Note: the PDK is modified. The flow below ran on IHP SG13G2 with a modified .lib file, in which the cells' delays, pin capacitances and power were randomly rescaled. The results are therefore not those of the original IHP SG13G2. The other PDK files (.lef, .gds, wire RC) are unchanged.

==> src/rtl/jif_bus_pkg.sv <==
// ---------------------------------------------------------------------------
// jif_bus_pkg : shared types and phase helpers for the JIF byte-bus bridge
// ---------------------------------------------------------------------------
`default_nettype none

package jif_bus_pkg;

   typedef enum logic [2:0] {
      IDLE     = 3'd0,
      CAPTURE  = 3'd1,
      FLAG     = 3'd2,
      REQ      = 3'd3,
      READBACK = 3'd4
   } state_t;

   localparam logic RW_WRITE = 1'b1;

   function automatic int ph_flag(input int n);
      return n;
   endfunction

   function automatic int ph_req(input int n);
      return n + 1;
   endfunction

   function automatic int ph_rb0(input int n);
      return n + 2;
   endfunction

   function automatic int ph_last(input int n);
      return 2 * n + 1;
   endfunction

   function automatic int phase_width(input int n);
      return $clog2(2 * n + 2);
   endfunction

endpackage

`default_nettype wire

==> src/rtl/jif_frame_phase_counter.sv <==
// ---------------------------------------------------------------------------
// jif_frame_phase_counter : tracks the frame phase; phase 0 is the frame_sync cycle
// ---------------------------------------------------------------------------
`default_nettype none

module jif_frame_phase_counter
   import jif_bus_pkg::*;
#(
   parameter int NBYTES = 4,
   parameter int PW     = phase_width(NBYTES)
)(
   input  logic          clk,
   input  logic          rst,
   input  logic          frame_sync,
   output logic [PW-1:0] phase,
   output logic          active
);

   localparam logic [PW-1:0] PH_LAST_P = PW'(ph_last(NBYTES));

   logic          run_q;
   logic [PW-1:0] cnt_q;

   // While idle, a frame_sync cycle is itself phase 0; syncs during a run are ignored.
   assign active = run_q | frame_sync;
   assign phase  = run_q ? cnt_q : '0;

   always_ff @(posedge clk) begin
      if (rst) begin
         run_q <= 1'b0;
         cnt_q <= '0;
      end else if (active && (phase != PH_LAST_P)) begin
         run_q <= 1'b1;
         cnt_q <= phase + 1'b1;
      end else begin
         run_q <= 1'b0;
         cnt_q <= '0;
      end
   end

endmodule

`default_nettype wire

==> src/rtl/jif_bus_bridge.sv <==
// ---------------------------------------------------------------------------
// jif_bus_bridge : byte-lane deserializer, req/ack memory master, readback serializer
// ---------------------------------------------------------------------------
`default_nettype none

module jif_bus_bridge
   import jif_bus_pkg::*;
#(
   parameter int         NBYTES  = 4,
   parameter logic [7:0] RD_FILL = 8'h00
)(
   input  logic                  clk,
   input  logic                  rst,
   input  logic                  frame_sync,
   input  logic [7:0]            bus_addr_in,
   input  logic [7:0]            bus_data_in,
   output logic [7:0]            bus_data_out,
   output logic                  bus_data_oe,
   output logic                  mem_req,
   input  logic                  mem_ack,
   output logic                  mem_we,
   output logic [8*NBYTES-1:0]   mem_addr,
   output logic [8*NBYTES-1:0]   mem_wdata,
   input  logic [8*NBYTES-1:0]   mem_rdata,
   input  logic                  err_clr,
   output logic                  frame_err,
   output logic                  busy
);

   localparam int            PW        = phase_width(NBYTES);
   localparam logic [PW-1:0] PH_FLAG_P = PW'(ph_flag(NBYTES));
   localparam logic [PW-1:0] PH_LAST_P = PW'(ph_last(NBYTES));

   logic [PW-1:0]       phase;
   logic                active;
   state_t              state_q, state_d;
   logic [8*NBYTES-1:0] addr_q, wdata_q, rdata_q;
   logic                we_q, req_q, rdata_vld, err_q;
   logic                capture_en, fill_err, timeout, err_set;

   jif_frame_phase_counter #(
      .NBYTES (NBYTES),
      .PW     (PW)
   ) u_phase (
      .clk        (clk),
      .rst        (rst),
      .frame_sync (frame_sync),
      .phase      (phase),
      .active     (active)
   );

   always_ff @(posedge clk) begin
      if (rst) state_q <= IDLE;
      else     state_q <= state_d;
   end

   always_comb begin
      state_d      = state_q;
      bus_data_oe  = 1'b0;
      bus_data_out = 8'h00;
      fill_err     = 1'b0;
      case (state_q)
         IDLE:     if (frame_sync) state_d = (NBYTES > 1) ? CAPTURE : FLAG;
         CAPTURE:  if (phase == PH_FLAG_P - 1'b1) state_d = FLAG;
         FLAG:     state_d = REQ;
         REQ:      state_d = READBACK;
         READBACK: if (phase == PH_LAST_P) state_d = IDLE;
         default:  state_d = IDLE;
      endcase
      // Read frames own the data lane for the whole readback window, even before data arrives.
      if (state_q == READBACK && we_q != RW_WRITE) begin
         bus_data_oe = 1'b1;
         fill_err    = ~rdata_vld;
         for (int j = 0; j < NBYTES; j++) begin
            if (phase == PW'(ph_rb0(NBYTES) + j))
               bus_data_out = rdata_vld ? rdata_q[8*j +: 8] : RD_FILL;
         end
      end
   end

   assign capture_en = (state_q == IDLE && frame_sync) || (state_q == CAPTURE);
   assign timeout    = req_q && !mem_ack && (state_q == READBACK) && (phase == PH_LAST_P);
   assign err_set    = (frame_sync && state_q != IDLE) || fill_err || timeout;

   always_ff @(posedge clk) begin
      if (rst) begin
         addr_q    <= '0;
         wdata_q   <= '0;
         rdata_q   <= '0;
         we_q      <= 1'b0;
         req_q     <= 1'b0;
         rdata_vld <= 1'b0;
         err_q     <= 1'b0;
      end else begin
         if (capture_en) begin
            for (int k = 0; k < NBYTES; k++) begin
               if (phase == PW'(k)) begin
                  addr_q[8*k +: 8]  <= bus_addr_in;
                  wdata_q[8*k +: 8] <= bus_data_in;
               end
            end
         end
         if (state_q == IDLE && frame_sync) rdata_vld <= 1'b0;
         if (state_q == FLAG) begin
            we_q  <= bus_addr_in[0];
            req_q <= 1'b1;
         end
         if (req_q && mem_ack) begin
            rdata_q   <= mem_rdata;
            rdata_vld <= 1'b1;
            req_q     <= 1'b0;
         end else if (timeout) begin
            req_q <= 1'b0;
         end
         // A new error outranks a simultaneous clear so no event is lost.
         if (err_set)      err_q <= 1'b1;
         else if (err_clr) err_q <= 1'b0;
      end
   end

   assign mem_req   = req_q;
   assign mem_we    = we_q;
   assign mem_addr  = addr_q;
   assign mem_wdata = wdata_q;
   assign frame_err = err_q;
   assign busy      = active;

endmodule

`default_nettype wire

==> config.mk <==
export PLATFORM = ihp-sg13g2
export DESIGN_NAME = jif_bus_bridge
export DESIGN_NICKNAME = d
export VERILOG_FILES = /design/src/rtl/jif_bus_pkg.sv /design/src/rtl/jif_frame_phase_counter.sv /design/src/rtl/jif_bus_bridge.sv
export SDC_FILE = /design/constraint.sdc
export NUM_CORES = 1
export LEC_CHECK = 0
export BUFFER_PORTS_ARGS = -buffer_cell sg13g2_buf_2
export CORE_MARGIN = 20
export CORE_UTILIZATION = 55
export DETAILED_ROUTE_END_ITERATION = 16
export LIB_FILES = /design/modified/sg13g2_stdcell_typ_1p20V_25C.lib
export PLACE_DENSITY_LB_ADDON = 0.15
export SKIP_CTS_REPAIR_TIMING = 1
export SYNTH_ARGS = -nofsm -noshare
export SYNTH_HDL_FRONTEND = slang
export SYNTH_SLANG_ARGS = --single-unit
==> constraint.sdc <==
create_clock -name clk -period 1.35 [get_ports clk]
set_input_delay 0.2025 -clock clk [delete_from_list [all_inputs] [get_ports clk]]
set_output_delay 0.2025 -clock clk [all_outputs]
set_load 0.1 [all_outputs]
==> ihp-sg13g2_excerpts/config.mk <==
# Excerpt of ihp-sg13g2/config.mk
# A value set with ?= is a default, which the design's own settings replace.
export DONT_USE_CELLS += \
sg13g2_lgcp_1 \
sg13g2_sighold \
sg13g2_slgcp_1 \
sg13g2_dfrbp_2
export IO_PLACER_V ?= Metal2
export IO_PLACER_H ?= Metal3
export CORE_MARGIN ?= 17.5
export PLACE_DENSITY ?= 0.65
export MIN_ROUTING_LAYER    ?= Metal2
export MAX_ROUTING_LAYER    ?= Metal5
==> ihp-sg13g2_excerpts/tech.lef <==
# Excerpt of ihp-sg13g2/lef/sg13g2_tech.lef
LAYER Metal1
  TYPE ROUTING ;
  DIRECTION HORIZONTAL ;
  PITCH 0.42 ;
  WIDTH 0.16 ;
END Metal1
LAYER Metal2
  TYPE ROUTING ;
  DIRECTION VERTICAL ;
  PITCH 0.48 ;
  WIDTH 0.20 ;
END Metal2
LAYER Metal3
  TYPE ROUTING ;
  DIRECTION HORIZONTAL ;
  PITCH 0.42 ;
  WIDTH 0.20 ;
END Metal3
LAYER Metal4
  TYPE ROUTING ;
  DIRECTION VERTICAL ;
  PITCH 0.48 ;
  WIDTH 0.20 ;
END Metal4
LAYER Metal5
  TYPE ROUTING ;
  DIRECTION HORIZONTAL ;
  PITCH 0.42 ;
  WIDTH 0.20 ;
END Metal5
# Excerpt of ihp-sg13g2/lef/sg13g2_stdcell.lef
SITE CoreSite
  CLASS CORE ;
  SIZE 0.48 BY 3.78 ;
END CoreSite
==> ihp-sg13g2_excerpts/setRC.tcl <==
# Excerpt of ihp-sg13g2/setRC.tcl
# Resistance in kohm and capacitance in pF, per um of wire. Final timing uses extracted values instead.
set_layer_rc -layer Metal2 -resistance 2.53519E-03 -capacitance 1.69121E-04
set_layer_rc -layer Metal3 -resistance 1.54329E-03 -capacitance 1.82832E-04
set_layer_rc -layer Metal4 -resistance 6.31424E-04 -capacitance 1.66454E-04
set_layer_rc -layer Metal5 -resistance 6.84051E-04 -capacitance 8.57431E-05
set_wire_rc -signal -resistance 2.07259E-03 -capacitance 1.73072E-04
set_wire_rc -clock -resistance 2.48603E-03 -capacitance 1.44812E-04
==> ihp-sg13g2_excerpts/modified/cells.lib <==
/* modified .lib: these are not the original PDK's values */
/* An excerpt, not the whole library; the values are the modified ones that the flow read. It holds,
   for a selection of cell families, the type with the most instances after synthesis (run 1). Some
   cells of the worst setup path after layout (run 1) are included. Delay tables are given for some
   arcs of that path, cut to the rows and columns near its slews and loads. Where several tables fit
   an arc's edges, the slowest sets its delay; tables that set no delay on this path are left out.
   Further tables are examples, with their first few index points only. Everything else is left out.
   */
/* /design/modified/sg13g2_stdcell_typ_1p20V_25C.lib (modified) */
library (sg13g2_stdcell_typ_1p20V_25C) {
  delay_model : table_lookup;
  capacitive_load_unit (1,pf);
  leakage_power_unit : "1pW";
  time_unit : "1ns";
  voltage_unit : "1V";
  input_threshold_pct_fall : 50;
  input_threshold_pct_rise : 50;
  nom_voltage : 1.2;
  output_threshold_pct_fall : 50;
  output_threshold_pct_rise : 50;
  slew_lower_threshold_pct_fall : 20;
  slew_lower_threshold_pct_rise : 20;
  slew_upper_threshold_pct_fall : 80;
  slew_upper_threshold_pct_rise : 80;
  power_lut_template (POWER_7x7ds1) {
    variable_1 : input_transition_time;
    variable_2 : total_output_net_capacitance;
  }
  lu_table_template (TIMING_DELAY_7x7ds1) {
    variable_1 : input_net_transition;
    variable_2 : total_output_net_capacitance;
  }
  power_lut_template (passive_POWER_7x1ds1) {
    variable_1 : input_transition_time;
  }
  cell (sg13g2_a21oi_1) {
    area : 9.072;
    cell_leakage_power : 92.7264;
    pin (Y) {
      direction : "output";
      function : "!((A1*A2)+B1)";
      internal_power () {
        related_pin : "B1";
        rise_power (POWER_7x7ds1) {
          index_1 ("0.0186, 0.0966");
          index_2 ("0.001, 0.0234, 0.039");
          values ( \
            "0.00432137, 0.00518357, 0.00510404", \
            "0.00420683, 0.00470402, 0.00479657" \
          );
        }
      }
    }
    pin (A1) {
      direction : "input";
      capacitance : 0.00304406;
    }
    pin (A2) {
      direction : "input";
      capacitance : 0.00307998;
    }
    pin (B1) {
      direction : "input";
      capacitance : 0.00290707;
    }
  }
  cell (sg13g2_a22oi_1) {
    area : 10.8486;
    pin (Y) {
      direction : "output";
      function : "!((A1*A2)+(B1*B2))";
      timing () {
        related_pin : "A1";
        timing_sense : negative_unate;
        timing_type : combinational;
        when : "(A2 * B1)";
        cell_fall (TIMING_DELAY_7x7ds1) {
          index_1 ("0.0186, 0.0966");
          index_2 ("0.001, 0.0234, 0.039");
          values ( \
            "0.0493826, 0.155034, 0.226275", \
            "0.0844557, 0.201697, 0.2734" \
          );
        }
      }
    }
    pin (A1) {
      direction : "input";
      capacitance : 0.00313465;
    }
    pin (A2) {
      direction : "input";
      capacitance : 0.00312665;
    }
    pin (B1) {
      direction : "input";
      capacitance : 0.00306825;
    }
    pin (B2) {
      direction : "input";
      capacitance : 0.00304554;
    }
  }
  cell (sg13g2_and4_1) {
    area : 14.5152;
    cell_leakage_power : 72.9163;
    pin (X) {
      direction : "output";
      function : "(A*B*C*D)";
      timing () {
        related_pin : "A";
        timing_sense : positive_unate;
        timing_type : combinational;
        cell_rise (TIMING_DELAY_7x7ds1) {
          index_1 ("0.0186, 0.0966");
          index_2 ("0.001, 0.0234, 0.039");
          values ( \
            "0.125161, 0.216315, 0.26644", \
            "0.158246, 0.250154, 0.30019" \
          );
        }
      }
    }
    pin (A) {
      direction : "input";
      capacitance : 0.0020143;
    }
    pin (B) {
      direction : "input";
      capacitance : 0.00212142;
    }
    pin (C) {
      direction : "input";
      capacitance : 0.00211751;
    }
    pin (D) {
      direction : "input";
      capacitance : 0.00212428;
    }
  }
  cell (sg13g2_buf_1) {
    area : 7.2576;
    cell_leakage_power : 69.4997;
    pin (X) {
      direction : "output";
      function : "A";
    }
    pin (A) {
      direction : "input";
      capacitance : 0.00172018;
    }
  }
  cell (sg13g2_buf_4) {
    area : 14.5152;
    pin (X) {
      direction : "output";
      function : "A";
      timing () {
        related_pin : "A";
        timing_sense : positive_unate;
        timing_type : combinational;
        cell_rise (TIMING_DELAY_7x7ds1) {
          index_1 ("0.0966, 0.174, 0.3294");
          index_2 ("0.001, 0.0936, 0.156");
          values ( \
            "0.0990546, 0.166632, 0.205169", \
            "0.125021, 0.194774, 0.233163", \
            "0.163694, 0.238169, 0.275587" \
          );
        }
      }
    }
    pin (A) {
      direction : "input";
      capacitance : 0.00281363;
    }
  }
  cell (sg13g2_dfrbpq_1) {
    area : 48.9888;
    cell_leakage_power : 520.726;
    pin (Q) {
      direction : "output";
      function : "IQ";
    }
    pin (CLK) {
      direction : "input";
      capacitance : 0.00213265;
      internal_power () {
        rise_power (passive_POWER_7x1ds1) {
          index_1 ("0.0186, 0.0966, 0.174");
          values ( \
            "0.0182272, 0.0175898, 0.0176334" \
          );
        }
      }
    }
    pin (D) {
      direction : "input";
      capacitance : 0.00109311;
    }
    pin (RESET_B) {
      direction : "input";
      capacitance : 0.00391673;
    }
    ff (IQ,IQN) {
      clear : "RESET_B'";
      clocked_on : "CLK";
      next_state : "D";
    }
  }
  cell (sg13g2_dfrbpq_2) {
    area : 50.8032;
    pin (Q) {
      direction : "output";
      function : "IQ";
      timing () {
        related_pin : "CLK";
        timing_sense : non_unate;
        timing_type : rising_edge;
        cell_rise (TIMING_DELAY_7x7ds1) {
          index_1 ("0.0186, 0.0966, 0.174");
          index_2 ("0.001, 0.0468, 0.078");
          values ( \
            "0.192601, 0.275132, 0.325225", \
            "0.235782, 0.318303, 0.368358", \
            "0.265322, 0.347824, 0.397832" \
          );
        }
      }
    }
    pin (CLK) {
      direction : "input";
      capacitance : 0.00213988;
    }
    pin (D) {
      direction : "input";
      capacitance : 0.00109593;
    }
    pin (RESET_B) {
      direction : "input";
      capacitance : 0.00395065;
    }
    ff (IQ,IQN) {
      clear : "RESET_B'";
      clocked_on : "CLK";
      next_state : "D";
    }
  }
  cell (sg13g2_inv_1) {
    area : 5.4432;
    cell_leakage_power : 40.322;
    pin (Y) {
      direction : "output";
      function : "!(A)";
      timing () {
        related_pin : "A";
        timing_sense : negative_unate;
        timing_type : combinational;
        cell_rise (TIMING_DELAY_7x7ds1) {
          index_1 ("0.0186, 0.0966, 0.174");
          index_2 ("0.001, 0.0234");
          values ( \
            "0.0185082, 0.0764072", \
            "0.0358501, 0.114641", \
            "0.0445134, 0.144927" \
          );
        }
      }
    }
    pin (A) {
      direction : "input";
      capacitance : 0.00278143;
    }
  }
  cell (sg13g2_mux2_1) {
    area : 18.144;
    cell_leakage_power : 120.706;
    pin (X) {
      direction : "output";
      function : "(!S*A0)+(S*A1)";
      timing () {
        related_pin : "A0";
        timing_sense : positive_unate;
        timing_type : combinational;
        cell_rise (TIMING_DELAY_7x7ds1) {
          index_1 ("0.0186, 0.0966, 0.174");
          index_2 ("0.001, 0.0234");
          values ( \
            "0.0917597, 0.173782", \
            "0.133007, 0.215416", \
            "0.161076, 0.244522" \
          );
        }
      }
    }
    pin (A0) {
      direction : "input";
      capacitance : 0.0020298;
    }
    pin (A1) {
      direction : "input";
      capacitance : 0.00210577;
    }
    pin (S) {
      direction : "input";
      capacitance : 0.00368673;
    }
  }
  cell (sg13g2_nand2_1) {
    area : 7.2576;
    cell_leakage_power : 43.8726;
    pin (Y) {
      direction : "output";
      function : "!(A*B)";
      internal_power () {
        related_pin : "B";
        rise_power (POWER_7x7ds1) {
          index_1 ("0.0186, 0.0966, 0.174");
          index_2 ("0.001, 0.0234");
          values ( \
            "0.00329922, 0.00354876", \
            "0.0030412, 0.00331852", \
            "0.00323797, 0.00321422" \
          );
        }
      }
    }
    pin (A) {
      direction : "input";
      capacitance : 0.00222217;
    }
    pin (B) {
      direction : "input";
      capacitance : 0.00229315;
    }
  }
  cell (sg13g2_nand2_2) {
    area : 10.8864;
    pin (Y) {
      direction : "output";
      function : "!(A*B)";
      timing () {
        related_pin : "B";
        timing_sense : negative_unate;
        timing_type : combinational;
        cell_fall (TIMING_DELAY_7x7ds1) {
          index_1 ("0.0186, 0.0966");
          index_2 ("0.001, 0.0468");
          values ( \
            "0.0415894, 0.165149", \
            "0.0711208, 0.21099" \
          );
        }
      }
    }
    pin (A) {
      direction : "input";
      capacitance : 0.00430555;
    }
    pin (B) {
      direction : "input";
      capacitance : 0.00439911;
    }
  }
  cell (sg13g2_nor2b_1) {
    area : 9.072;
    cell_leakage_power : 114.627;
    pin (Y) {
      direction : "output";
      function : "!(A+!B_N)";
    }
    pin (A) {
      direction : "input";
      capacitance : 0.00245572;
    }
    pin (B_N) {
      direction : "input";
      capacitance : 0.00190338;
    }
  }
  cell (sg13g2_nor4_1) {
    area : 10.8864;
    pin (Y) {
      direction : "output";
      function : "!(A+B+C+D)";
      timing () {
        related_pin : "D";
        timing_sense : negative_unate;
        timing_type : combinational;
        cell_rise (TIMING_DELAY_7x7ds1) {
          index_1 ("0.0186, 0.0966, 0.174");
          index_2 ("0.001, 0.0234");
          values ( \
            "0.0734209, 0.350905", \
            "0.0986126, 0.377145", \
            "0.118179, 0.40506" \
          );
        }
      }
    }
    pin (A) {
      direction : "input";
      capacitance : 0.00250887;
    }
    pin (B) {
      direction : "input";
      capacitance : 0.00252252;
    }
    pin (C) {
      direction : "input";
      capacitance : 0.00249676;
    }
    pin (D) {
      direction : "input";
      capacitance : 0.00237938;
    }
  }
  cell (sg13g2_o21ai_1) {
    area : 9.072;
    cell_leakage_power : 68.3856;
    pin (Y) {
      direction : "output";
      function : "!((A1+A2)*B1)";
      timing () {
        related_pin : "A1";
        timing_sense : negative_unate;
        timing_type : combinational;
        cell_rise (TIMING_DELAY_7x7ds1) {
          index_1 ("0.0186, 0.0966");
          index_2 ("0.001, 0.0234");
          values ( \
            "0.0735256, 0.24599", \
            "0.104883, 0.281635" \
          );
        }
      }
    }
    pin (A1) {
      direction : "input";
      capacitance : 0.00340527;
    }
    pin (A2) {
      direction : "input";
      capacitance : 0.00337401;
    }
    pin (B1) {
      direction : "input";
      capacitance : 0.00324173;
    }
  }
  cell (sg13g2_or4_1) {
    area : 14.5152;
    cell_leakage_power : 67.0189;
    pin (X) {
      direction : "output";
      function : "(A+B+C+D)";
      timing () {
        related_pin : "A";
        timing_sense : positive_unate;
        timing_type : combinational;
        cell_rise (TIMING_DELAY_7x7ds1) {
          index_1 ("0.0186, 0.0966, 0.174");
          index_2 ("0.001, 0.0234");
          values ( \
            "0.08106, 0.164629", \
            "0.132756, 0.216142", \
            "0.168479, 0.253346" \
          );
        }
      }
    }
    pin (A) {
      direction : "input";
      capacitance : 0.00232906;
    }
    pin (B) {
      direction : "input";
      capacitance : 0.00224744;
    }
    pin (C) {
      direction : "input";
      capacitance : 0.00221795;
    }
    pin (D) {
      direction : "input";
      capacitance : 0.00214406;
    }
  }
  cell (sg13g2_tiehi) {
    area : 7.2576;
    cell_leakage_power : 34.259;
    pin (L_HI) {
      direction : "output";
      function : "1";
    }
  }
  cell (sg13g2_xnor2_1) {
    area : 14.5152;
    cell_leakage_power : 169.447;
    pin (Y) {
      direction : "output";
      function : "!(A^B)";
      timing () {
        related_pin : "A";
        timing_sense : non_unate;
        timing_type : combinational;
        cell_rise (TIMING_DELAY_7x7ds1) {
          index_1 ("0.0186, 0.0966, 0.174");
          index_2 ("0.001, 0.0234, 0.039");
          values ( \
            "0.0522203, 0.178958, 0.265293", \
            "0.0786603, 0.20984, 0.296524", \
            "0.0950853, 0.236512, 0.323945" \
          );
        }
      }
    }
    pin (A) {
      direction : "input";
      capacitance : 0.00460987;
    }
    pin (B) {
      direction : "input";
      capacitance : 0.00417241;
    }
  }
}
Results with the modified .lib:
-- Word-level counts from Yosys, hierarchy flattened
Index checks and enable logic that the tools add are counted.
- output and inout port bits: 77
- register bits after elaboration: 108
- bits of input ports: 53
- logic and storage cells: 81
- equal/unequal tests: 15
- bitwise operators: 4
- muxes and demuxes: 21
- $add $sub $neg: 1
- reductions and logical operators: 24
- operators with widths (cell ; number):
    2-to-1 mux 8 bit ; 9
    case mux 3 bit (5 select lines) ; 1
    2-to-1 mux 3 bit ; 3
    equality test 4 x 2 -> 1 bit, second input constant ; 2
    equality test 4 x 3 -> 1 bit, second input constant ; 2
    equality test 4 bit, second input constant ; 2
    logical AND 1 bit ; 8
    AND reduction 2 bit ; 4
    2-to-1 mux 1 bit ; 7
    equality test 3 x 2 -> 1 bit, second input constant ; 2
    inequality test 2 bit, second input constant ; 3
    adder 4 x 1 -> 4 bit, second input constant ; 1
    equality test 4 x 1 -> 1 bit, second input constant ; 1
    zero test 4 bit ; 1
    2-to-1 mux 4 bit ; 1
    inequality test 4 bit, second input constant ; 1
    nonzero test 2 bit ; 2
    equality test 3 x 1 -> 1 bit, second input constant ; 1
    equality test 3 bit, second input constant ; 1
    zero test 3 bit ; 1
    logical OR 1 bit ; 3
    NOT 1 bit ; 3
    AND reduction 3 bit ; 1
    nonzero test 3 bit ; 1
    other kinds (4) ; 4

-- Depth between registers and ports, before layout
Gate-level depths: netlist (run 1).
- depth in word-level cells: 7
- mapped depth: 8
- depth with buffers taken out: 4

-- By module
From an unflattened synthesis (run 1), not the netlist that was laid out.
- cell total of the unflattened synthesis: 557
- area, all modules: 9644.9 um^2
- by module, submodules not included (module ; cells an instance ; instances ; area each (um^2)):
    jif_bus_bridge ; 526 ; 1 ; 9169.6
    jif_frame_phase_counter ; 31 ; 1 ; 475.3

-- Worst setup path after synthesis (run 1)
OpenSTA, ideal clock, no wires.
- path kind: reg-to-output
- start point: reg we_q (netlist: mem_we)
- end point: out bus_data_out[0]
- cell stages (with the launch flop): 5
- arrival time: 3004 ps
- data required time: 1148 ps
- setup slack: -1857 ps
- cell sequence: dfrbpq_1 > nor4_1 > nand2_1 > buf_2 > a21oi_1
- longest elaborated chain between the ends: 3
- ends and longest elaborated chain (item ; line ; RTL):
    from (decl) ; jif_bus_bridge.sv:38 ; logic we_q, req_q, rdata_vld, err_q;
    from (signal assigned) ; jif_bus_bridge.sv:105 ; we_q <= bus_addr_in[0];
    NOT 1 bit ; jif_bus_bridge.sv:71 ; if (state_q == READBACK && we_q != RW_WRITE) begin
    logical AND 1 bit ; jif_bus_bridge.sv:71 ;
    2-to-1 mux 8 bit ; jif_bus_bridge.sv:71 ;
    to (decl) ; jif_bus_bridge.sv:17 ; output logic [7:0] bus_data_out,
Every way passes these cells.

-- Worst setup path after layout (run 1)
- start point: reg u_phase.cnt_q[2]
- end point: out bus_data_out[6]
- longest elaborated chain between the ends: 7
- elaborated cells between the ends (all ways): 10
- classes of those cells: eq/ne (4); mux (6)
- ends and longest elaborated chain (item ; line ; RTL):
    from (decl) ; jif_frame_phase_counter.sv:22 ; logic [PW-1:0] cnt_q;
    from (signal assigned) ; jif_frame_phase_counter.sv:34 ; cnt_q <= phase + 1'b1;
    2-to-1 mux 4 bit (*) ; jif_frame_phase_counter.sv:26 ; assign phase = run_q ? cnt_q : '0;
    equality test 4 x 3 -> 1 bit ; jif_bus_bridge.sv:75 ; if (phase == PW'(ph_rb0(NBYTES) + j))
    2-to-1 mux 8 bit (3 in series) ; jif_bus_bridge.sv:75 ;
    2-to-1 mux 8 bit (*) ; jif_bus_bridge.sv:75 ;
    2-to-1 mux 8 bit (*) ; jif_bus_bridge.sv:71 ;
Mark *: on every way between the ends. The rest lies on a longest branch, timed or not.

-- The excerpt's cells in the synthesized netlist (run 1)
- instances and area (library cell ; number ; area of all instances (um^2)):
    dfrbpq_1 ; 108 ; 5290.8
    nand2_1 ; 107 ; 776.6
    a21oi_1 ; 70 ; 635.0
    nor2b_1 ; 50 ; 453.6
    mux2_1 ; 34 ; 616.9
    buf_1 ; 26 ; 188.7
    a22oi_1 ; 17 ; 184.4
    nand2_2 ; 10 ; 108.9
    inv_1 ; 9 ; 49.0
    buf_4 ; 8 ; 116.1
    o21ai_1 ; 4 ; 36.3
    nor4_1 ; 3 ; 32.7
    and4_1 ; 2 ; 29.0
    or4_1 ; 2 ; 29.0
    xnor2_1 ; 1 ; 14.5
    tiehi ; 1 ; 7.3
    types not in the excerpt (17) ; 78 ; 923.5
    all cells ; 530 ; 9492.3

-- Cell delays on the worst setup path of the routed design (run 1)
Loads are pin plus wire capacitance. Wire resistance can move a delay away from a plain table lookup.
- path kind: reg-to-output
- launch clock arrival: 0.2526 ns
- arcs (library cell ; arc ; edges ; input wire delay (ns) ; slew at the input (ns) ; fanout ; output load (pF) ; arc delay (ns) ; output arrival (ns)):
    dfrbpq_2 ; CLK->Q ; rise->rise ; 0.0000 ; 0.0263 ; 3 ; 0.0171 ; 0.2258 ; 0.4784
    nand2_2 ; B->Y ; rise->fall ; 0.0001 ; 0.0545 ; 2 ; 0.0163 ; 0.0987 ; 0.5773
    nor4_1 ; D->Y ; fall->rise ; 0.0002 ; 0.0787 ; 1 ; 0.0054 ; 0.1480 ; 0.7256
    buf_4 ; A->X ; rise->rise ; 0.0001 ; 0.1578 ; 8 ; 0.0450 ; 0.1521 ; 0.8777
    a22oi_1 ; A1->Y ; rise->fall ; 0.0006 ; 0.0560 ; 1 ; 0.0113 ; 0.1171 ; 0.9954
    a21oi_2 ; A1->Y ; fall->rise ; 0.0002 ; 0.1008 ; 1 ; 0.0109 ; 0.1101 ; 1.1056
    buf_8 ; A->X ; rise->rise ; 0.0002 ; 0.0818 ; 1 ; 0.1032 ; 0.1105 ; 1.2164
- arrival time: 1.2183 ns
- data required time: 1.1475 ns
- setup slack: -0.0708 ns

Results with the modified .lib:
==> impl_metrics.toml, run 1 <==
[critical_path]
worstPathArrival_ps = 1220
crit_chain = "nand2_2 > nor4_1 > buf_4 > a22oi_1 > a21oi_2 > buf_8"
required_ps = 1150
critPathMaxStageDelay_ps = 230
crit_fanout = 8
r2r_cells = 7
startpoint_type = "flop"
critPathKind = "flop to output port"
crit_family = "buffers and inverters"
reg2reg_setup_slack_ps = 20
end_kind = "output port"
regToRegStartpoint = "u_phase.cnt_q[0]$_SDFF_PP0_"
reg2reg_to = "mem_addr[7]$_SDFFE_PP0P_"
path_buf_inv = 2
critPathSlowestCell = "dfrbpq_2"

[routing]
wire_per_inst_um = 24.0
first_pass_iters = 4
dr_wl_metal4_um = 381
dr_wl_metal3_um = 8270
drt_iter0_markers = 182
wl_um = 19800
num_vias = 4305
drc = 0
routed_via_density = 5.22
metal2_length_um = 11100
drtAntennaViolNets = 0

[sta]
fin_skew_ps = 6.00
rsz0062_at_grt = "yes"
max_freq_mhz = 704
finalSetupViolCount = 8
worst_slew_pin_slew_ps = 232
fin_ws_ps = -70.8
maxSlewViolCount = 0
min_period_ps = 1420
drv_fanout = 1
finalCritPeriodShare = 1.05
max_slew_margin = 0.908
hold_viol = 0

[job]
cap_violations = 0

[run_status]
outcome = "finished with violations"
violations = "max-fanout violations, negative setup slack"

[hold_path]
min-delay-start = "mem_rdata[19]"
holdPathStages = 3
hp-class = "input pin to flop"
whs_endpoint = "rdata_q[19]$_SDFFE_PP0P_"

[clocking]
insertion_delay_ps = 260
cts-root-buf = "buf_4"
clk_pin_slew_ps = 30
numCtsBuffers = 17
cts.sinks = 108
clock_path_buffers = 2
cts_tree = "built"
cts_max_level = 4

[synth]
syn-cell-area_um2 = 9490
syn_inst = 530
yosys_warnings = 1
ys_dominant_reg_cell = "dfrbpq_1"
synth_seq_area_share = 0.557
netlist-cell-type-count = 33
syn-mean-instance-area_um2 = 17.9
synth-seq-cells = 108

[global_route]
grt_max_degree = 17
grt_use_total = 0.0884
antenna_found_initial = 0
overflow = 0
grt_pass1_vias = 4406
grt_pass1_wl_um = 29300

[place]
dp_hpwl_um = 15700
port_buffers = 129
dpl_cell_area_um2 = 11400
gp_congestion = 0.551

[die]
initial_core_util = 0.564
core_area_um2 = 16800
ios = 130
n_tap_cell = 0
die_x_um = 171
die-area_um2 = 29400
die_y_um = 171
num_rows = 34

[pwr]
seqPwrFrac = 0.684
vdd_drop_max_v = 0.0116
p_sw_uw = 1050
pwr-share-comb = 0.064
p_per_area_nw_per_um2 = 870
swShare = 0.0982
leakagePower_uw = 0.242
internal_power_uw = 9620
p_clk_frac = 0.251

[layout]
final_area_um2 = 12300
fin_nets = 864
drive_gt1_frac = 0.260
n_antenna_cell = 0
area_growth_pct = 29.2
utilization = 0.728
[worst max path at each step]
stage / startpoint / end / slack, ps / cells after the start
global route: u_phase.cnt_q[2]$_SDFF_PP0_ / bus_data_out[6] / -160 / 6
detailed placement: u_phase.cnt_q[1]$_SDFF_PP0_ / mem_wdata[4]$_SDFFE_PP0P_ / 20 / 7
floorplan: mem_we$_SDFFE_PP0P_ / bus_data_out[0] / -680 / 4
finish: u_phase.cnt_q[2]$_SDFF_PP0_ / bus_data_out[6] / -70 / 6
global placement: state_q[2]$_SDFFE_PP0P_ / mem_wdata[14]$_SDFFE_PP0P_ / 20 / 6
CTS: u_phase.run_q$_SDFF_PP0_ / bus_data_out[0] / -220 / 6
[cell usage after synthesis, drive strengths merged (4+ instances only)]
master,number,area (um2)
a21oi,80,780
nor3,5,45.4
buf,49,586
mux2,34,617
nor2b,50,454
dfrbpq,108,5290
nor2,14,105
a22oi,17,184
nand2,117,885
nand2b,21,196
nor4,4,54.4
o21ai,4,36.3
inv,9,49.0
[layout make-up]
class                   instances  area, um2
inverters                       9       50.8
repair buffers                204       1970
fillers                       749       4580
clock buffers                  32        508
tie cells                     108        784
flip-flops and latches        108       5300
multi-input cells             363       3650
[state kept, by name, summed over array words and instances (netlist names)]
register / count
frame_err: 1
mem_addr: 32
mem_req: 1
mem_wdata: 32
mem_we: 1
rdata_q: 32
rdata_vld: 1
state_q: 3
u_phase.cnt_q: 4
u_phase.run_q: 1
[tightest hold or removal path, stage by stage]
cell     delay, ps
buf_2           50
nand2_1         40
a21oi_1         50
[per-stage QoR]
step	TNS, ps	setup slack [ps]	power, uW	hold slack (ps)	std cells
floorplan	-5640	-676	7820	319	637
global placement	0	19.5	7980	330	782
detailed placement	0	19.8	7990	334	782
CTS	-1620	-220	10700	111	814
global route	-1110	-164	10900	106	824
finish	-343	-70.8	10700	122	824
[power groups by stage]
stage	clock (uW)	sequential [uW]	combinational [uW]
after floorplan	0	7530	294
after global placement	0	7360	627
after detailed placement	0	7360	635
after CTS	2720	7290	637
after global routing	2840	7290	724
final	2680	7300	687
[layout by cell type (no fill, tap or decap)]
| cell | n |
|---|---|
| and3_1 | 1 |
| nand2b_2 | 1 |
| nor4_1 | 1 |
| nand2b_1 | 20 |
| nor3_1 | 5 |
| tiehi | 108 |
| inv_1 | 8 |
| nor2b_1 | 50 |
| buf_1 | 69 |
| nor4_2 | 3 |
| o21ai_1 | 4 |
| nand3b_1 | 2 |
| a221oi_1 | 1 |
| buf_4 | 4 |
| nor2_2 | 2 |
| xnor2_1 | 1 |
| dfrbpq_2 | 6 |
| a21oi_1 | 60 |
| inv_2 | 1 |
| a22oi_1 | 17 |
| nand3_1 | 2 |
| mux2_1 | 34 |
| nor2_1 | 12 |
| buf_2 | 133 |
| and2_1 | 2 |
| buf_8 | 30 |
| a21oi_2 | 20 |
| dfrbpq_1 | 102 |
| or4_1 | 2 |
| or2_1 | 2 |
| nand4_1 | 2 |
| nand2_2 | 14 |
| and4_1 | 2 |
| nand2_1 | 103 |
[cell families after synthesis]
family | after synthesis | share of synthesized area
multiplexers | 34 | 0.0650
other | 1 | 0.000765
XOR/XNOR | 1 | 0.00153
AO/OA/AOI/OAI | 102 | 0.107
AND/OR/NAND/NOR | 226 | 0.201
flip-flops | 108 | 0.557
buffers and inverters | 58 | 0.0669
[layer usage]
metal	global-route usage	part of all wire	vias to the layer above
Metal1	-	-	2308
Metal2	0.228	0.56	1921
Metal3	0.136	0.42	74
Metal4	0.000629	0.019	2
Metal5	0	0.00010	-
(Power assumes the default switching activity.)
==> run 2, diff against run 1 <==
--- a/config.mk
+++ b/config.mk
@@ -10,7 +10,7 @@
 export CORE_UTILIZATION = 55
 export DETAILED_ROUTE_END_ITERATION = 16
 export LIB_FILES = /design/modified/sg13g2_stdcell_typ_1p20V_25C.lib
-export PLACE_DENSITY_LB_ADDON = 0.15
+export PLACE_DENSITY_LB_ADDON = 0.25
 export SKIP_CTS_REPAIR_TIMING = 1
 export SYNTH_ARGS = -nofsm -noshare
 export SYNTH_HDL_FRONTEND = slang
Results with the modified .lib:
==> run 2 against run 1 <==
The run still ends with max-fanout violations, negative setup slack unresolved. Critical path depth unchanged. Register-to-register slack improved by 60 ps. Non-clock buffer count down 10. Global-route usage hardly changed. Sequential power about the same. Clock-buffer cell count is the same. Clock skew down 1.9 ps. Largest power group unchanged.
==> impl_metrics.toml, run 2 (same netlist as run 1, synthesis figures left out) <==
[clocking]
cts.sinks = 108
cts_max_level = 4
clk_pin_slew_ps = 30
clock_path_buffers = 2
cts-root-buf = "buf_4"
cts_tree = "built"
numCtsBuffers = 17
insertion_delay_ps = 260

[critical_path]
crit_fanout = 4
worstPathArrival_ps = 1200
critPathKind = "flop to output port"
end_kind = "output port"
startpoint_type = "flop"
required_ps = 1150

[place]
placed_cells = 780
dp_hpwl_um = 15400
pre_cts_ws_ps = 44.4
gp_congestion = 0.519
dpl_cell_area_um2 = 11400
port_buffers = 129

[job]
cap_violations = 0

[sta]
maxSlewViolCount = 0
finalSetupViolCount = 8
rsz0062_at_grt = "yes"
drv_fanout = 1
max_slew_margin = 0.920
fin_ws_ps = -51.7
max_freq_mhz = 713
hold_slack_ps = 125
worst_slew_pin_slew_ps = 200
fin_skew_ps = 4.14
min_period_ps = 1400
hold_viol = 0
finalCritPeriodShare = 1.04

[layout]
final_cell_mix = "138 x buf_2, 108 x tiehi, 106 x nand2_1, 101 x dfrbpq_1, 62 x a21oi_1"
n_antenna_cell = 0
fin_cells = 814
area_growth_pct = 28.0
final_area_um2 = 12200
drive_gt1_frac = 0.265
mostFrequentLayoutCell = "buf_2"
fin_nets = 854

[die]
die_x_um = 171
n_tap_cell = 0
die_y_um = 171
num_rows = 34
ios = 130
initial_core_util = 0.564
core_area_um2 = 16800
die-area_um2 = 29400

[run_status]
violations = "max-fanout violations, negative setup slack"
outcome = "finished with violations"

[routing]
routed_via_density = 5.20
drtAntennaViolNets = 0
wl_um = 19200
wire_per_inst_um = 23.6
first_pass_iters = 4
drt_iter0_markers = 217
num_vias = 4235
drc = 0

[global_route]
overflow = 0
grt_pass1_wl_um = 29300
grt_pass1_vias = 4407
antenna_found_initial = 0
grt_max_degree = 17
grt_use_total = 0.0881

[pwr]
leakagePower_uw = 0.240
p_per_area_nw_per_um2 = 873
vdd_drop_max_v = 0.0146

[hold_path]
hp-class = "input pin to flop"
run 2: worst paths after layout:
path,from,to,slack [ps],depth (start not counted)
setup reg to reg,state_q[1]$_SDFFE_PP0P_,mem_wdata[10]$_SDFFE_PP0P_,80,6
hold / removal,mem_rdata[1],rdata_q[1]$_SDFFE_PP0P_,130,3
setup / recovery,u_phase.cnt_q[2]$_SDFF_PP0_,bus_data_out[7],-50,6
hold reg to reg,mem_wdata[25]$_SDFFE_PP0P_,mem_wdata[25]$_SDFFE_PP0P_,330,2
run 2: where the power goes:
part / internal, uW / switching (uW)
registers: 7280 / 25.7
clock network: 2020 / 653
logic: 291 / 352
run 2: routing by layer:
metal / wire length (um) / vias up / track usage
Metal1: - / 2288 / -
Metal2: 11300 / 1894 / 0.237
Metal4: 258 / 2 / 0
Metal5: 7 / - / 0
Metal3: 7680 / 51 / 0.128
run 2: final cells by class:
type / count / area [um2]
Sequential cell: 108 / 5300
Fill cell: 803 / 4690
Tie cell: 108 / 784
Multi-Input combinational cell: 363 / 3650
Timing Repair Buffer: 194 / 1860
Inverter: 9 / 50.8
Clock buffer: 32 / 508
run 2: through the flow:
step                      power, uW  setup TNS, ps   util
after global routing          10800           -805  0.722
final                         10600           -297  0.722
after floorplan                7820          -5640      -
after global placement         7980              0  0.676
after detailed placement       7990              0  0.676
after CTS                     10600          -1670  0.706
run 2: worst max-delay path, stage by stage (launching register included):
cell and delay [ps]:
dfrbpq_2 220, nor2_2 90, and4_2 250, buf_1 90, a22oi_1 90, a21oi_2 100
buf_8 100
==> run 3, diff against run 2 <==
--- a/config.mk
+++ b/config.mk
@@ -7,7 +7,7 @@
 export LEC_CHECK = 0
 export BUFFER_PORTS_ARGS = -buffer_cell sg13g2_buf_2
 export CORE_MARGIN = 20
-export CORE_UTILIZATION = 55
+export CORE_UTILIZATION = 35
 export DETAILED_ROUTE_END_ITERATION = 16
 export LIB_FILES = /design/modified/sg13g2_stdcell_typ_1p20V_25C.lib
 export PLACE_DENSITY_LB_ADDON = 0.25
Results with the modified .lib:
==> run 3 against run 2 <==
The flow still finishes with violations (max-fanout violations, negative setup slack). First-iteration DRC count down 15%. Core utilization down 24 points. Die area rose by 43%. Total power up 18%. Via count is 1.8% higher. Critical path type unchanged. Largest power group unchanged.
==> impl_metrics.toml, run 3 (same netlist as run 1, synthesis figures left out) <==
[run_status]
outcome = "finished with violations"
violations = "max-fanout violations, negative setup slack"

[clocking]
clock_path_buffers = 2
cts_max_level = 4
clk_pin_slew_ps = 20
insertion_delay_ps = 230
cts_tree = "built"
cts-root-buf = "buf_8"
cts.sinks = 108
numCtsBuffers = 17

[critical_path]
reg2reg_setup_slack_ps = 20
startpoint_type = "flop"
critPathMaxStageDelay_ps = 220
regToRegStartpoint = "u_phase.cnt_q[1]$_SDFF_PP0_"
worstPathArrival_ps = 1160
required_ps = 1150
path_buf_inv = 3
crit_family = "buffers and inverters"
critPathKind = "flop to output port"
crit_fanout = 8
critPathSlowestCell = "dfrbpq_2"
reg2reg_to = "mem_wdata[0]$_SDFFE_PP0P_"
end_kind = "output port"
r2r_cells = 9
crit_chain = "nand2_2 > buf_1 > nor4_2 > buf_2 > a22oi_1 > a21oi_2 > buf_8"
worstSetupPathDepth = 7

[layout]
final_area_um2 = 12600
area_growth_pct = 33.2
n_antenna_cell = 0
fin_nets = 870
drive_gt1_frac = 0.255
utilization = 0.485
final_cell_mix = "131 x buf_2, 108 x tiehi, 104 x nand2_1, 101 x dfrbpq_1, 76 x buf_1"
mostFrequentLayoutCell = "buf_2"
fin_cells = 830

[die]
num_rows = 42
n_tap_cell = 0
die-area_um2 = 41900
die_y_um = 205
ios = 130
die_x_um = 205
initial_core_util = 0.364
core_area_um2 = 26100

[routing]
wl_um = 20800
routed_via_density = 5.19
drtAntennaViolNets = 0
wire_per_inst_um = 25.1
num_vias = 4311
drc = 0
drt_iter0_markers = 184
first_pass_iters = 4

[sta]
min_period_ps = 1360
finalCritPeriodShare = 1.01
setup_tns_ps = -21.2
drv_fanout = 1
maxSlewViolCount = 0
rsz0062_at_grt = "yes"
finalSetupViolCount = 4
hold_viol = 0
worst_slew_pin_slew_ps = 205
max_slew_margin = 0.918
fin_skew_ps = 2.81
max_freq_mhz = 736
fin_ws_ps = -8.48

[place]
gp_congestion = 0.529
dp_hpwl_um = 17100
port_buffers = 129
dpl_cell_area_um2 = 11400
placed_cells = 789

[pwr]
vdd_drop_max_v = 0.0122
p_per_area_nw_per_um2 = 991
seqPwrFrac = 0.583
p_clk_frac = 0.361
p_sw_uw = 1180
swShare = 0.0941
internal_power_uw = 11400
pwr-share-comb = 0.056
leakagePower_uw = 0.564

[global_route]
overflow = 0
grt_use_total = 0.0659
antenna_found_initial = 0
grt_pass1_vias = 4509
grt_max_degree = 17
grt_pass1_wl_um = 31100

[job]
cap_violations = 0

[hold_path]
whs_endpoint = "rdata_q[13]$_SDFFE_PP0P_"
min-delay-start = "mem_rdata[13]"
holdPathStages = 3
hp-class = "input pin to flop"
==> run 3: changes by cell type in the layout (fill, tap and decap cells not counted), sizes merged <==
| cell | previous run | this run |
|---|---|---|
| buf | 226 | 242 |
==> run 3: power groups by stage <==
stage | sequential (uW) | clock [uW] | combinational (uW)
after global placement | 7360 | 0 | 637
final | 7310 | 4520 | 704
after floorplan | 7530 | 0 | 294
after detailed placement | 7360 | 0 | 642
after CTS | 7300 | 4590 | 643
after global routing | 7310 | 4700 | 746
==> run 3: final cells by class <==
class	instances	area [um2]
Timing Repair Buffer	210	1990
Clock buffer	32	865
Inverter	9	50.8
Tie cell	108	784
Sequential cell	108	5300
Multi-Input combinational cell	363	3650
Fill cell	1553	13400
==> run 3: metal layers <==
layer,GRT usage,wire [um],share of wire,up-vias
Metal5,0,0,0,-
Metal4,0,543,0.026,0
Metal3,0.104,9060,0.43,69
Metal2,0.167,11200,0.54,1916
Metal1,-,-,-,2326
==> run 3: metrics by stage <==
stage	power (uW)	setup slack [ps]	hold WS [ps]
2_1_floorplan	7820	-676	319
3_3_place_gp	7990	38.8	332
3_5_place_dp	8000	-20.3	338
4_1_cts	12500	-242	139
5_1_grt	12800	-105	143
6_report	12500	-8.48	154
==> run 3: tightest hold or removal path, stage by stage <==
cell	delay, ps
buf_2	50
nand2_1	40
a21oi_1	50
==> run 3: worst max-delay path by stage <==
stage	startpoint	end	slack [ps]
6_report	u_phase.cnt_q[1]$_SDFF_PP0_	bus_data_out[2]	-8
4_1_cts	u_phase.run_q$_SDFF_PP0_	bus_data_out[0]	-240
2_1_floorplan	mem_we$_SDFFE_PP0P_	bus_data_out[0]	-680
3_3_place_gp	state_q[2]$_SDFFE_PP0P_	mem_wdata[9]$_SDFFE_PP0P_	40
5_1_grt	u_phase.cnt_q[1]$_SDFF_PP0_	bus_data_out[6]	-100
3_5_place_dp	state_q[2]$_SDFFE_PP0P_	mem_wdata[9]$_SDFFE_PP0P_	-20
